[config.mk]
export PLATFORM = asap7
export DESIGN_NAME = counter_sequencer
export DESIGN_NICKNAME = d
export VERILOG_FILES = /design/src/rtl/counter_sequencer.sv
export SDC_FILE = /design/constraint.sdc
export NUM_CORES = 1
export LEC_CHECK = 0
export BUFFER_PORTS_ARGS = -buffer_cell BUFx2_ASAP7_75t_R
export CORE_UTILIZATION = 57
export CORNER = BC
export DETAILED_ROUTE_END_ITERATION = 12
export HOLD_SLACK_MARGIN = 12.0
export PLACE_DENSITY_LB_ADDON = 0.2
export SLEW_MARGIN = 40
export SYNTH_ARGS = -nofsm -noshare
export SYNTH_HDL_FRONTEND = slang
export SYNTH_SLANG_ARGS = --single-unit
[constraint.sdc]
# times in ps, capacitances in fF
create_clock -name clk -period 310 [get_ports clk]
set_input_delay 15.5 -clock clk [delete_from_list [all_inputs] [get_ports clk]]
set_output_delay 15.5 -clock clk [all_outputs]
set_load 0.5 [all_outputs]
[src/rtl/counter_sequencer.sv]
// Sequencer for a chain of 4-bit counters: shared tick prescaler, go/pause
// handshakes to the active counter, done chaining and display mux.
module counter_sequencer #(
    parameter int unsigned N_CNT   = 2,
    parameter int unsigned DIV_W   = 24,
    parameter int unsigned DIV_MAX = 5999999,
    parameter int unsigned LOOP    = 0
) (
    input  logic               clk,
    input  logic               rst,
    input  logic               start_btn,
    input  logic               pause_btn,
    input  logic [N_CNT-1:0]   cnt_done,
    input  logic [4*N_CNT-1:0] cnt_out,
    output logic               tick,
    output logic [N_CNT-1:0]   go,
    output logic [N_CNT-1:0]   pause,
    output logic [2:0]         active_idx,
    output logic [3:0]         disp,
    output logic               running,
    output logic               paused,
    output logic               seq_done,
    output logic [7:0]         laps
);

    localparam int unsigned IDX_W  = 3;
    localparam int unsigned LAPS_W = 8;

    typedef enum logic [1:0] {
        S_IDLE   = 2'd0,
        S_RUN    = 2'd1,
        S_PAUSED = 2'd2
    } state_e;

    state_e              state_q, state_d;
    logic [DIV_W-1:0]    div_q, div_d;
    logic                tick_q, tick_d;
    logic                start_prev_q, start_prev_d;
    logic                pause_prev_q, pause_prev_d;
    logic                done_prev_q, done_prev_d;
    logic [IDX_W-1:0]    idx_q, idx_d;
    logic [N_CNT-1:0]    go_q, go_d;
    logic [N_CNT-1:0]    pause_vec_q, pause_vec_d;
    logic                seq_done_q, seq_done_d;
    logic [LAPS_W-1:0]   laps_q, laps_d;
    logic                running_q, running_d;
    logic                paused_q, paused_d;

    logic                done_sel_c;
    logic                done_next_c;
    logic                start_rise_c;
    logic                pause_rise_c;
    logic                done_rise_c;

    // Prescaler: free-running; tick registered so it is high while count == DIV_MAX
    always_comb begin
        div_d  = (div_q == DIV_W'(DIV_MAX)) ? '0 : div_q + DIV_W'(1);
        tick_d = (div_d == DIV_W'(DIV_MAX));
    end

    // Done bit of the currently active counter
    always_comb begin
        done_sel_c = 1'b0;
        for (int unsigned i = 0; i < N_CNT; i++) begin
            if (idx_q == IDX_W'(i)) begin
                done_sel_c = cnt_done[i];
            end
        end
    end

    // Done bit of the counter that will be active next cycle; preloads the
    // edge register on a switch so a stale high done cannot fire
    always_comb begin
        done_next_c = 1'b0;
        for (int unsigned i = 0; i < N_CNT; i++) begin
            if (idx_d == IDX_W'(i)) begin
                done_next_c = cnt_done[i];
            end
        end
    end

    assign start_rise_c = start_btn & ~start_prev_q;
    assign pause_rise_c = pause_btn & ~pause_prev_q;
    assign done_rise_c  = done_sel_c & ~done_prev_q;

    always_comb begin
        start_prev_d = start_btn;
        pause_prev_d = pause_btn;
        done_prev_d  = done_next_c;
    end

    // Next-state and pulse generation
    always_comb begin
        state_d     = state_q;
        idx_d       = idx_q;
        go_d        = '0;
        pause_vec_d = '0;
        seq_done_d  = 1'b0;
        laps_d      = laps_q;

        case (state_q)
            S_IDLE: begin
                if (start_rise_c) begin
                    idx_d   = '0;
                    go_d    = N_CNT'(1);
                    state_d = S_RUN;
                end
            end
            S_RUN: begin
                // A done rise takes priority; a coincident pause press is dropped
                if (done_rise_c) begin
                    if (idx_q == IDX_W'(N_CNT - 1)) begin
                        if (LOOP != 0) begin
                            idx_d  = '0;
                            go_d   = N_CNT'(1);
                            laps_d = laps_q + LAPS_W'(1);
                        end else begin
                            seq_done_d = 1'b1;
                            state_d    = S_IDLE;
                        end
                    end else begin
                        idx_d = idx_q + IDX_W'(1);
                        go_d  = N_CNT'(1) << idx_d;
                    end
                end else if (pause_rise_c) begin
                    pause_vec_d = N_CNT'(1) << idx_q;
                    state_d     = S_PAUSED;
                end
            end
            S_PAUSED: begin
                if (pause_rise_c) begin
                    pause_vec_d = N_CNT'(1) << idx_q;
                    state_d     = S_RUN;
                end
            end
            default: begin
                state_d = S_IDLE;
            end
        endcase

        running_d = (state_d == S_RUN) || (state_d == S_PAUSED);
        paused_d  = (state_d == S_PAUSED);
    end

    always_ff @(posedge clk or posedge rst) begin
        if (rst) begin
            state_q      <= S_IDLE;
            div_q        <= '0;
            tick_q       <= 1'b0;
            start_prev_q <= 1'b0;
            pause_prev_q <= 1'b0;
            done_prev_q  <= 1'b0;
            idx_q        <= '0;
            go_q         <= '0;
            pause_vec_q  <= '0;
            seq_done_q   <= 1'b0;
            laps_q       <= '0;
            running_q    <= 1'b0;
            paused_q     <= 1'b0;
        end else begin
            state_q      <= state_d;
            div_q        <= div_d;
            tick_q       <= tick_d;
            start_prev_q <= start_prev_d;
            pause_prev_q <= pause_prev_d;
            done_prev_q  <= done_prev_d;
            idx_q        <= idx_d;
            go_q         <= go_d;
            pause_vec_q  <= pause_vec_d;
            seq_done_q   <= seq_done_d;
            laps_q       <= laps_d;
            running_q    <= running_d;
            paused_q     <= paused_d;
        end
    end

    // Display follows the active counter, including after completion
    always_comb begin
        disp = 4'h0;
        for (int unsigned i = 0; i < N_CNT; i++) begin
            if (idx_q == IDX_W'(i)) begin
                disp = cnt_out[4*i +: 4];
            end
        end
    end

    assign tick       = tick_q;
    assign go         = go_q;
    assign pause      = pause_vec_q;
    assign active_idx = idx_q;
    assign running    = running_q;
    assign paused     = paused_q;
    assign seq_done   = seq_done_q;
    assign laps       = laps_q;

endmodule

======== Word-level counts from Yosys, hierarchy flattened ========
Index checks and enable logic that the tools add are counted.
cells by class
  add/subtract/negate cells ............... 2
  equal/unequal tests ..................... 8
  shift operators ......................... 2
  mux-type cells .......................... 27
  bitwise logic cells ..................... 6
  reductions and logical operators ........ 4
operator list
  operator                                          number
  == test 24 x 23 -> 1 bit (second input constant)  2
  adder 24 x 1 -> 24 bit (second input constant)    1
  2-to-1 mux 24 bit                                 1
  2-to-1 mux 2 bit                                  9
  2-to-1 mux 3 bit                                  3
  2-to-1 mux 1 bit                                  8
  2-to-1 mux 4 bit                                  2
  case mux 2 bit (2 select lines)                   2
  == test 3 x 1 -> 1 bit (second input constant)    2
  zero test 3 bit                                   2
  case mux 2 bit (3 select lines)                   1
  case mux 3 bit (2 select lines)                   1
  << shifter 1 x 3 -> 2 bit (first input constant)  2
  == test 2 x 1 -> 1 bit (second input constant)    2
  == test 2 bit (second input constant)             2
  adder 3 x 1 -> 3 bit (second input constant)      1
  bitwise AND 1 bit                                 3
  inverter 1 bit                                    3
  zero test 2 bit                                   1
  logical OR 1 bit                                  1
word-level totals
  bits in registers ....................... 40
  input bits .............................. 14
  output and inout port bits .............. 23
  word-level logic and storage cells ...... 61

======== Logic depth before layout (Yosys ltp) ========
Gate-level depths: netlist of the first run.
  word-level depth ........................ 9
  gate-level depth with buffers ........... 8
  depth with buffers taken out ............ 6

======== Least setup slack after synthesis of the first run ========
Ideal clock, no wire load.
  path type ............................... register to register
  start point ............................. reg div_q[0]
  end point ............................... reg tick_q, in the netlist tick
  setup time .............................. 14.9 ps
  data arrival time ....................... 233.3 ps
  required time ........................... 295.1 ps
  setup slack ............................. 61.8 ps
  stages on the path, launching flop included .. 8
  buffers on the path ..................... 1
  cell sequence ........................... DFFASRHQNx1 -> OR5x1 -> OR3x1 -> BUFx6f -> OR4x1 -> XNOR2x2 -> AND3x1 -> AND4x2
on the way
  cells in the longest elaborated chain, start to end .. 3
  elaborated cells on any way between the ends .. 4
ends and longest elaborated chain
  item                                                                RTL line  RTL
  from (decl)                                                         36        logic [DIV_W-1:0] div_q, div_d;
  from (signal assigned)                                              162       div_q <= div_d;
  adder 24 x 1 -> 24 bit or == test 24 x 23 -> 1 bit (tied branches)  57        div_d = (div_q == DIV_W'(DIV_MAX)) ? '0 : div_q + DIV_W'(1);
  2-to-1 mux 24 bit *                                                 57
  == test 24 x 23 -> 1 bit *                                          58        tick_d = (div_d == DIV_W'(DIV_MAX));
  named net tick_d                                                    37        logic tick_q, tick_d;
  to (signal assigned)                                                163       tick_q <= tick_d;
  to (decl)                                                           37
The timed path passes the listed nets; every way through them passes the cells marked *.

======== Final worst setup path of the first run ========
Same ends and word-level chain as after synthesis.

==> results of run 1 <==
==> timing repair <==
action | CTS | global route
endpoints found under the hold margin | 47 | 0
setup buffers | 0 | 0
hold buffers | 13 | 0
setup endpoints to repair | 0 | 0
==> final cells by class <==
class | instances | share of cell area [%]
clock buffers | 7 | 2.14
inverters | 26 | 3.19
multi-input cells | 118 | 35.6
flip-flops and latches | 39 | 40.9
well taps | 52 | 4.20
tie cells | 47 | 5.69
repair buffers | 41 | 8.27
==> final timing paths <==
| kind | start | endpoint | slack [ps] | cells past startpoint |
|---|---|---|---|---|
| worst max-delay path | div_q[0] | tick | 42 | 6 |
| worst min-delay path | rst | running | 11 | 3 |
| worst max register to register | div_q[0] | tick | 42 | 6 |
| worst min register to register | div_q[0] | div_q[0] | 44 | 0 |
| max in group asynchronous | rst | div_q[16] | 271 | 3 |
| min in group clk | cnt_done[1] | seq_done | 16 | 4 |
==> power breakdown <==
part           internal (W)  total, W  switching (W)
Sequential         0.000144  0.000159      0.0000153
Clock             0.0000580  0.000115      0.0000574
Combinational     0.0000648  0.000116      0.0000514
==> metal layers <==
metal  global-route usage [%]  vias to the layer above  wire length [um]
M1                          -                      770                 -
M2                       16.6                     1093               191
M3                       13.5                      103               226
M4                       2.60                       26                41
M5                       2.96                        0                23
M6                          0                        0                 0
M7                          0                        -                 0
==> cell families after synthesis <==
group,count (synthesis),synth area share [%]
other cells,2,0.292
xor+xnor,13,6.95
simple gates,83,27.0
buf+inv,40,7.53
flops,39,49.3
compound gates,22,8.99
==> worst reg2reg max path, stage delays in order, from the launching register on <==
cell and delay (ps):
DFFASRHQNx1 61, OR5x1 43, OR3x1 45, OR4x1 39
XNOR2x2 25, AND3x1 18, AND4x2 25
==> flip-flops by register name, summed over array words and instances (netlist names) <==
signal and flops:
div_q 24, active_idx 3, go 2, pause 2
done_prev_q 1, pause_prev_q 1, paused 1, running 1
seq_done 1, start_prev_q 1, state_q 1, tick 1
==> through the flow <==
step                      utilization [%]  hold slack, ps
after detailed placement             68.3            18.0
after CTS                            71.7            12.2
final                                71.7            10.9
after floorplan                         -            5.53
after global routing                 71.7            13.2
after global placement               68.2            17.9
==> layout by cell type (no fill, tap or decap), types with 7 or more instances in the layout <==
cell         instances
AND3x1              10
BUFx2               46
TIELOx1              8
AO21x1               7
XOR2x2               8
OR4x1               11
OR2x2                7
TIEHIx1             39
OR3x1               10
DFFASRHQNx1         39
AND2x2              16
INVx1               25
==> impl_metrics.json, run 1 <==
{
  "finish.net_count": 292,
  "place_congestion": 0.535,
  "grt_usage_pct": 7.21,
  "place_area_sq_um": 34.4,
  "ir_drop_v": 0.00300,
  "critical_path_class": "flip-flop to flip-flop",
  "antenna_cells": 0,
  "finalSetupTns_ps": 0,
  "grt_pass1_vias": 1759,
  "drc": 0,
  "fp.dieW_um": 9.26,
  "synth-main-ff-cell": "DFFASRHQNx1",
  "yosysMostFrequentCell": "DFFASRHQNx1",
  "crit_slowest_cell": "DFFASRHQNx1",
  "cts.sinks": 39,
  "post_cts_resized": 0,
  "min_path_type": "input pin to asynchronous set/reset pin",
  "io_pins": 37,
  "cp.arrival_ps": 293,
  "leakage_nw": 16.7,
  "cp.required_ps": 335,
  "worst_path_largest_cell_delay_ps": 61,
  "status": "completed",
  "async_flop_share_pct": 100,
  "rsz0062_at_grt": "false",
  "setup.worst_path.start_class": "flip-flop",
  "numCtsBuffers": 5,
  "synth_cell_types": 29,
  "multi_input_area_sq_um": 12.9,
  "post-synth-top-area-cell": "DFFASRHQNx1",
  "cts_tree": "done",
  "synthTopCellsByCount": "39 x DFFASRHQNx1, 26 x INVx1, 16 x AND2x2",
  "synth_top_area_share_pct": 49.3,
  "setup_viol": 0,
  "fmax_mhz": 3730,
  "post_drt_wl_per_cell_um": 1.46,
  "grt_max_degree": 40,
  "final_cells": 330,
  "port_buffers": 28,
  "dp_hpwl_um": 375,
  "path_clk_slew_ps": 25,
  "cp_top_family": "simple AND/OR/NAND/NOR gates",
  "initialDrtViolationCount": 35,
  "regArea_sq_um": 14.8,
  "yosysWarnings": 1,
  "layout-drive-gt1-share_pct": 34.9,
  "firstDrtPassIters": 3,
  "cp-end-kind": "flip-flop",
  "insertion_delay_ps": 38,
  "area_delta_synth_final_pct": 20.5,
  "wirelength_um": 483,
  "synth_area_sq_um": 30.0,
  "finalMaxSlewViolations": 0,
  "die-area_sq_um": 85.7,
  "hold_viol": 0,
  "root_buffer": "BUFx2",
  "worst_pin_slew_ps": 119,
  "viasPerCell": 6.04,
  "vias": 1992,
  "cp_num_buf_inv": 0,
  "synth_cells": 199,
  "layout_min_cycle_time_ps": 268,
  "dp_cells": 310,
  "grt_pass1_wl_um": 794,
  "clock_path_buffers": 2,
  "yosys-top-cells-area": "DFFASRHQNx1 49%, AND2x2 4.7%, XOR2x2 4.3%",
  "rows": 26,
  "powerDensity_nw_per_um2": 10800,
  "finClkSkew_ps": 3.36,
  "grt_overflow": 0,
  "finalCritPeriodShare_pct": 86.4,
  "finalInstanceArea_sq_um": 36.1,
  "nFillCells": 283,
  "fin_total_pwr_w": 0.000391,
  "preCtsSetupSlack_ps": 46.8,
  "relSlewSlack_pct": 62.8,
  "cp_max_fo": 8,
  "maxCapViolCount": 0,
  "fin_ws_ps": 42.0,
  "yosysSeqAreaShare_pct": 49.3,
  "initial_utilization_pct": 59.5,
  "design.core.area_sq_um": 50.4,
  "syn_avg_cell_area_sq_um": 0.151,
  "antenna_left": 0,
  "path_cells": "OR5x1 -> OR3x1 -> OR4x1 -> XNOR2x2 -> AND3x1 -> AND4x2",
  "htree_levels": 2,
  "synth_seq_cells": 39,
  "die_y_um": 9.26
}
(Power assumes the default switching activity.)
==> run 2: changes to the inputs <==
--- a/config.mk
+++ b/config.mk
@@ -10,7 +10,7 @@
 export CORNER = BC
 export DETAILED_ROUTE_END_ITERATION = 12
 export HOLD_SLACK_MARGIN = 12.0
-export PLACE_DENSITY_LB_ADDON = 0.2
+export PLACE_DENSITY = 0.82
 export SLEW_MARGIN = 40
 export SYNTH_ARGS = -nofsm -noshare
 export SYNTH_HDL_FRONTEND = slang
==> impl_metrics.json, run 2 (same netlist as run 1, synthesis figures left out) <==
{
  "status": "completed",
  "post_cts.repair.setup_buffers": 0,
  "path_cells": "OR5x1 -> OR3x1 -> OR4x1 -> XNOR2x2 -> AND3x1 -> AND4x2",
  "rows": 26,
  "multi_input_area_sq_um": 12.9,
  "cts_tree": "done",
  "post-route-util_pct": 71.2,
  "grt_overflow": 0,
  "worst_path_largest_cell_delay_ps": 62,
  "numCtsBuffers": 5,
  "dp_hpwl_um": 379,
  "grt_max_degree": 40,
  "final_cell_mix": "47 x BUFx2, 39 x DFFASRHQNx1, 39 x TIEHIx1, 25 x INVx1, 16 x AND2x2",
  "wl_m4_um": 51,
  "finalInstanceArea_sq_um": 35.9,
  "setup.worst_path.start_class": "flip-flop",
  "nFillCells": 259,
  "insertion_delay_ps": 39,
  "layout-drive-gt1-share_pct": 34.9,
  "drc": 0,
  "area_delta_synth_final_pct": 19.6,
  "setup_viol": 0,
  "relSlewSlack_pct": 61.5,
  "fp.dieW_um": 9.26,
  "place_congestion": 0.540,
  "initial_utilization_pct": 59.5,
  "cp.arrival_ps": 295,
  "htree_levels": 2,
  "cp_num_buf_inv": 0,
  "finalSetupTns_ps": 0,
  "worst_r2r_endpoint": "tick",
  "port_buffers": 28,
  "ir_drop_v": 0.00244,
  "cp-end-kind": "flip-flop",
  "path_clk_slew_ps": 26,
  "hold_viol": 0,
  "regMostFlops": "div_q",
  "worst_pin_slew_ps": 123,
  "root_buffer": "BUFx2",
  "post_cts_resized": 0,
  "leakage_nw": 16.4,
  "cp.required_ps": 338,
  "final_cells": 330,
  "wl_m2_um": 185,
  "r2r_setup_slack_ps": 43,
  "vias": 1998,
  "ff2ff_path_depth": 6,
  "antenna_cells": 0,
  "wirelength_um": 500,
  "cts.sinks": 39,
  "clock_path_buffers": 2,
  "io_pins": 37,
  "design.core.area_sq_um": 50.4,
  "place_area_sq_um": 34.4,
  "finClkSkew_ps": 3.98,
  "crit_slowest_cell": "DFFASRHQNx1",
  "rr_startpoint": "div_q[0]",
  "antenna_left": 0,
  "finish.net_count": 292,
  "maxCapViolCount": 0,
  "rsz0062_at_grt": "false",
  "largest_register_ffs": 24,
  "regArea_sq_um": 14.8,
  "powerDensity_nw_per_um2": 10100,
  "die_y_um": 9.26,
  "finalCritPeriodShare_pct": 86.1,
  "firstDrtPassIters": 4,
  "mostFrequentLayoutCell": "BUFx2",
  "grt_pass1_vias": 1840,
  "dp_cells": 310,
  "initialDrtViolationCount": 28,
  "min_path_type": "input pin to asynchronous set/reset pin",
  "grt_pass1_wl_um": 851,
  "grt_usage_pct": 7.66,
  "viasPerCell": 6.05,
  "fmax_mhz": 3750,
  "cp_top_family": "simple AND/OR/NAND/NOR gates",
  "die-area_sq_um": 85.7,
  "cp_max_fo": 8,
  "finalMaxSlewViolations": 0,
  "post_drt_wl_per_cell_um": 1.52,
  "layout_min_cycle_time_ps": 267,
  "wl_m3_um": 239,
  "critical_path_class": "flip-flop to flip-flop",
  "hold_slack_ps": 11.0
}
run 2: cell count changes in the layout (fill, tap and decap cells not counted):
cell and change:
BUFx12 -1, BUFx2 +1, BUFx8 -1, INVx3 +1
run 2: where the power goes:
group,total [W],internal [W],switching [W]
Sequential,0.000159,0.000144,0.0000149
Combinational,0.000116,0.0000648,0.0000515
Clock,0.0000862,0.0000277,0.0000585
Total,0.000361,0.000236,0.000125
run 2: per-stage QoR:
step	worst slack (ps)	power, W
6_report	43.1	0.000361
5_1_grt	40.1	0.000376
4_1_cts	45.2	0.000362
3_5_place_dp	46.9	0.000275
3_3_place_gp	50.0	0.000274
2_1_floorplan	61.8	0.000248
run 2: layout make-up:
class                           instances  area share, %
Tie cell                               47           5.73
Clock inverter                          1          0.203
Sequential cell                        39           41.2
Multi-Input combinational cell        118           35.9
Timing Repair Buffer                   41           8.33
Tap cell                               52           4.23
Inverter                               26           3.21
Clock buffer                            6           1.22
run 2: worst max path at each step:
stage / endpoint / cells past startpoint / slack [ps] / start
2_1_floorplan: tick / 7 / 62 / div_q[0]
3_3_place_gp: tick / 6 / 50 / div_q[0]
3_5_place_dp: tick / 6 / 47 / div_q[0]
4_1_cts: tick / 6 / 45 / div_q[0]
5_1_grt: tick / 6 / 40 / div_q[0]
6_report: tick / 6 / 43 / div_q[0]
run 2: metal layers:
layer / vias up / global-route usage, % / share of wire (%)
M1: 770 / - / -
M4: 31 / 2.69 / 10
M2: 1072 / 18.1 / 37
M3: 125 / 14.2 / 48
M6: 0 / 0 / 0
M5: 0 / 2.76 / 4.8
M7: - / 0 / 0
run 2: worst reg2reg max path: stages (launching register included):
cell and delay, ps:
DFFASRHQNx1 62, OR5x1 43, OR3x1 44, OR4x1 39, XNOR2x2 24, AND3x1 19, AND4x2 26
run 2: timing repair:
action                                  CTS  global route
endpoints found under the hold margin    46             0
hold buffers                             13             0
endpoints found under the setup margin    0             0
==> run 3: changes to the inputs <==
--- a/config.mk
+++ b/config.mk
@@ -5,12 +5,15 @@
 export SDC_FILE = /design/constraint.sdc
 export NUM_CORES = 1
 export LEC_CHECK = 0
+export ABC_AREA = 1
 export BUFFER_PORTS_ARGS = -buffer_cell BUFx2_ASAP7_75t_R
-export CORE_UTILIZATION = 57
+export CORE_UTILIZATION = 58
 export CORNER = BC
+export CTS_CLUSTER_DIAMETER = 5
 export DETAILED_ROUTE_END_ITERATION = 12
 export HOLD_SLACK_MARGIN = 12.0
-export PLACE_DENSITY = 0.82
+export PLACE_DENSITY = 0.83
+export SETUP_SLACK_MARGIN = 50.0
 export SLEW_MARGIN = 40
 export SYNTH_ARGS = -nofsm -noshare
 export SYNTH_HDL_FRONTEND = slang
==> impl_metrics.json, run 3 <==
{
  "synth_seq_cells": 39,
  "htree_levels": 2,
  "finalMaxSlewViolations": 0,
  "vias": 2325,
  "worst_pin_slew_ps": 131,
  "cp_max_fo": 5,
  "grt_overflow": 0,
  "rows": 28,
  "wirelength_um": 600,
  "grt-busiest-layer": "M2",
  "worst_r2r_endpoint": "tick",
  "die_y_um": 9.86,
  "p_int_w": 0.000246,
  "mostFrequentLayoutCell": "BUFx2",
  "yosys-top-cells-area": "DFFASRHQNx1 41%, NOR2x1 9.8%, NAND2x1 8.3%",
  "synth_area_sq_um": 35.8,
  "grt_pass1_vias": 2125,
  "leakage_nw": 19.6,
  "min_path_type": "input pin to asynchronous set/reset pin",
  "setup_viol": 0,
  "design.core.area_sq_um": 59.2,
  "layout_min_cycle_time_ps": 223,
  "powerDensity_nw_per_um2": 9020,
  "grt_pass1_wl_um": 987,
  "path_clk_slew_ps": 25,
  "rsz0062_at_grt": "false",
  "fp.dieW_um": 9.86,
  "place_area_sq_um": 40.4,
  "yosysWarnings": 1,
  "regArea_sq_um": 14.8,
  "regMostFlops": "div_q",
  "finalInstanceArea_sq_um": 42.1,
  "critical_path_class": "flip-flop to flip-flop",
  "viasPerCell": 5.75,
  "area_delta_synth_final_pct": 17.6,
  "insertion_delay_ps": 39,
  "synthTopCellsByCount": "45 x INVx1, 40 x NOR2x1, 39 x DFFASRHQNx1",
  "cp_top_family": "simple AND/OR/NAND/NOR gates",
  "finalSetupTns_ps": 0,
  "post-synth-top-area-cell": "DFFASRHQNx1",
  "initial_utilization_pct": 60.5,
  "largest_register_ffs": 24,
  "ir_drop_v": 0.00206,
  "synth_cell_types": 27,
  "syn_avg_cell_area_sq_um": 0.134,
  "switching_share_pct": 35.2,
  "cp-end-kind": "flip-flop",
  "relSlewSlack_pct": 59.0,
  "finClkSkew_ps": 3.23,
  "synth_cells": 267,
  "use_m4_pct": 2.83,
  "cp.depth": 10,
  "comb_power_share_pct": 31.0,
  "grt.m3_usage_pct": 16.6,
  "post_drt_wl_per_cell_um": 1.49,
  "path_cells": "NOR2x2 -> NAND2x2 -> NOR2x2 -> NAND2x2 -> INVx1 -> NAND3x1 -> NAND2x1 -> NAND2x1 -> NAND3x1 -> NOR3x1",
  "fin_total_pwr_w": 0.000380,
  "sequentialPowerShare_pct": 39.7,
  "cp.required_ps": 336,
  "fmax_mhz": 4480,
  "ff2ff_path_depth": 10,
  "hold_viol": 0,
  "finish.net_count": 361,
  "io_pins": 37,
  "cts.sinks": 39,
  "firstDrtPassIters": 3,
  "maxCapViolCount": 0,
  "clock_path_buffers": 2,
  "cp.arrival_ps": 250,
  "antenna_cells": 0,
  "grtUsagem2_pct": 17.3,
  "nFillCells": 331,
  "synth_top_area_share_pct": 41.3,
  "final_cell_mix": "48 x BUFx2, 44 x INVx1, 40 x NOR2x1, 39 x DFFASRHQNx1, 39 x TIEHIx1",
  "post_cts_resized": 0,
  "yosysMostFrequentCell": "INVx1",
  "post_cts.repair.setup_buffers": 0,
  "finalCritPeriodShare_pct": 72.1,
  "cts_tree": "done",
  "hold_slack_ps": 13.8,
  "drc": 0,
  "antenna_left": 0,
  "rr_startpoint": "div_q[0]",
  "r2r_setup_slack_ps": 87,
  "worst_path_largest_cell_delay_ps": 57,
  "yosysSeqAreaShare_pct": 41.3,
  "setup.worst_path.start_class": "flip-flop",
  "initialDrtViolationCount": 32,
  "switchingPower_w": 0.000134,
  "crit_slowest_cell": "DFFASRHQNx1",
  "die-area_sq_um": 97.2,
  "grt_usage_pct": 7.93,
  "numCtsBuffers": 5,
  "synth-main-ff-cell": "DFFASRHQNx1",
  "async_flop_share_pct": 100,
  "cp_num_buf_inv": 1,
  "port_buffers": 28,
  "root_buffer": "BUFx2",
  "dp_hpwl_um": 487,
  "clkPwrFrac_pct": 29.3,
  "hold_buffers": 13,
  "place_congestion": 0.569,
  "multi_input_area_sq_um": 17.8,
  "grt_max_degree": 40,
  "layout-drive-gt1-share_pct": 28.4,
  "status": "completed"
}
## run 3: changes by cell type after synthesis, sizes merged, moves of 5 or more
cell / before / now
NOR2: 6 / 46
NAND2: 6 / 38
INV: 26 / 47
OR3: 12 / 0
OR4: 13 / 3
NAND3: 0 / 8
AO21: 7 / 2
AOI21: 0 / 5
OR2: 7 / 2
XOR2: 8 / 13
## run 3: power by group through the flow
| stage | logic (W) | clock network (W) | registers [W] |
|---|---|---|---|
| floorplan | 0.0000867 | 0 | 0.000154 |
| finish | 0.000118 | 0.000111 | 0.000151 |
| CTS | 0.000117 | 0.000113 | 0.000151 |
| detailed placement | 0.000111 | 0 | 0.000155 |
| global route | 0.000124 | 0.000118 | 0.000152 |
| global placement | 0.000109 | 0 | 0.000155 |
## run 3: cell type report
| type | count | share of cell area, % |
|---|---|---|
| tap | 56 | 3.88 |
| clock buffer | 8 | 1.77 |
| sequential | 39 | 35.1 |
| inverter | 47 | 4.99 |
| tie | 47 | 4.88 |
| multi-input combinational | 166 | 42.3 |
| timing repair buffer | 41 | 7.10 |
## run 3: through the flow
step	std cells	util, %	worst slack [ps]
after global placement	383	68.3	94.8
after CTS	404	71.1	89.8
final	404	71.1	86.6
after detailed placement	383	68.3	93.2
after global routing	404	71.1	78.2
after floorplan	312	-	104
## run 3: cells by family after synthesis
family	after synthesis	synth area share, %
simple gates	127	35.4
xor+xnor	15	6.72
other cells	2	0.244
compound gates	24	7.61
flops	39	41.3
buf+inv	60	8.75
## run 3: routing by layer
layer	wire length, um	vias up
M1	-	912
M2	220	1268
M3	308	124
M4	60	21
M5	10	0
M6	0	0
M7	0	-
## run 3: tightest hold or removal path, stage by stage
cell and delay [ps]:
BUFx2 10, BUFx2 13, INVx2 42
## run 3: how the worst max path moves through the flow
stage	from	endpoint
final	div_q[0]	tick
after global routing	div_q[0]	tick
after global placement	div_q[0]	tick
after detailed placement	div_q[0]	tick
after floorplan	div_q[0]	tick
after CTS	div_q[0]	tick
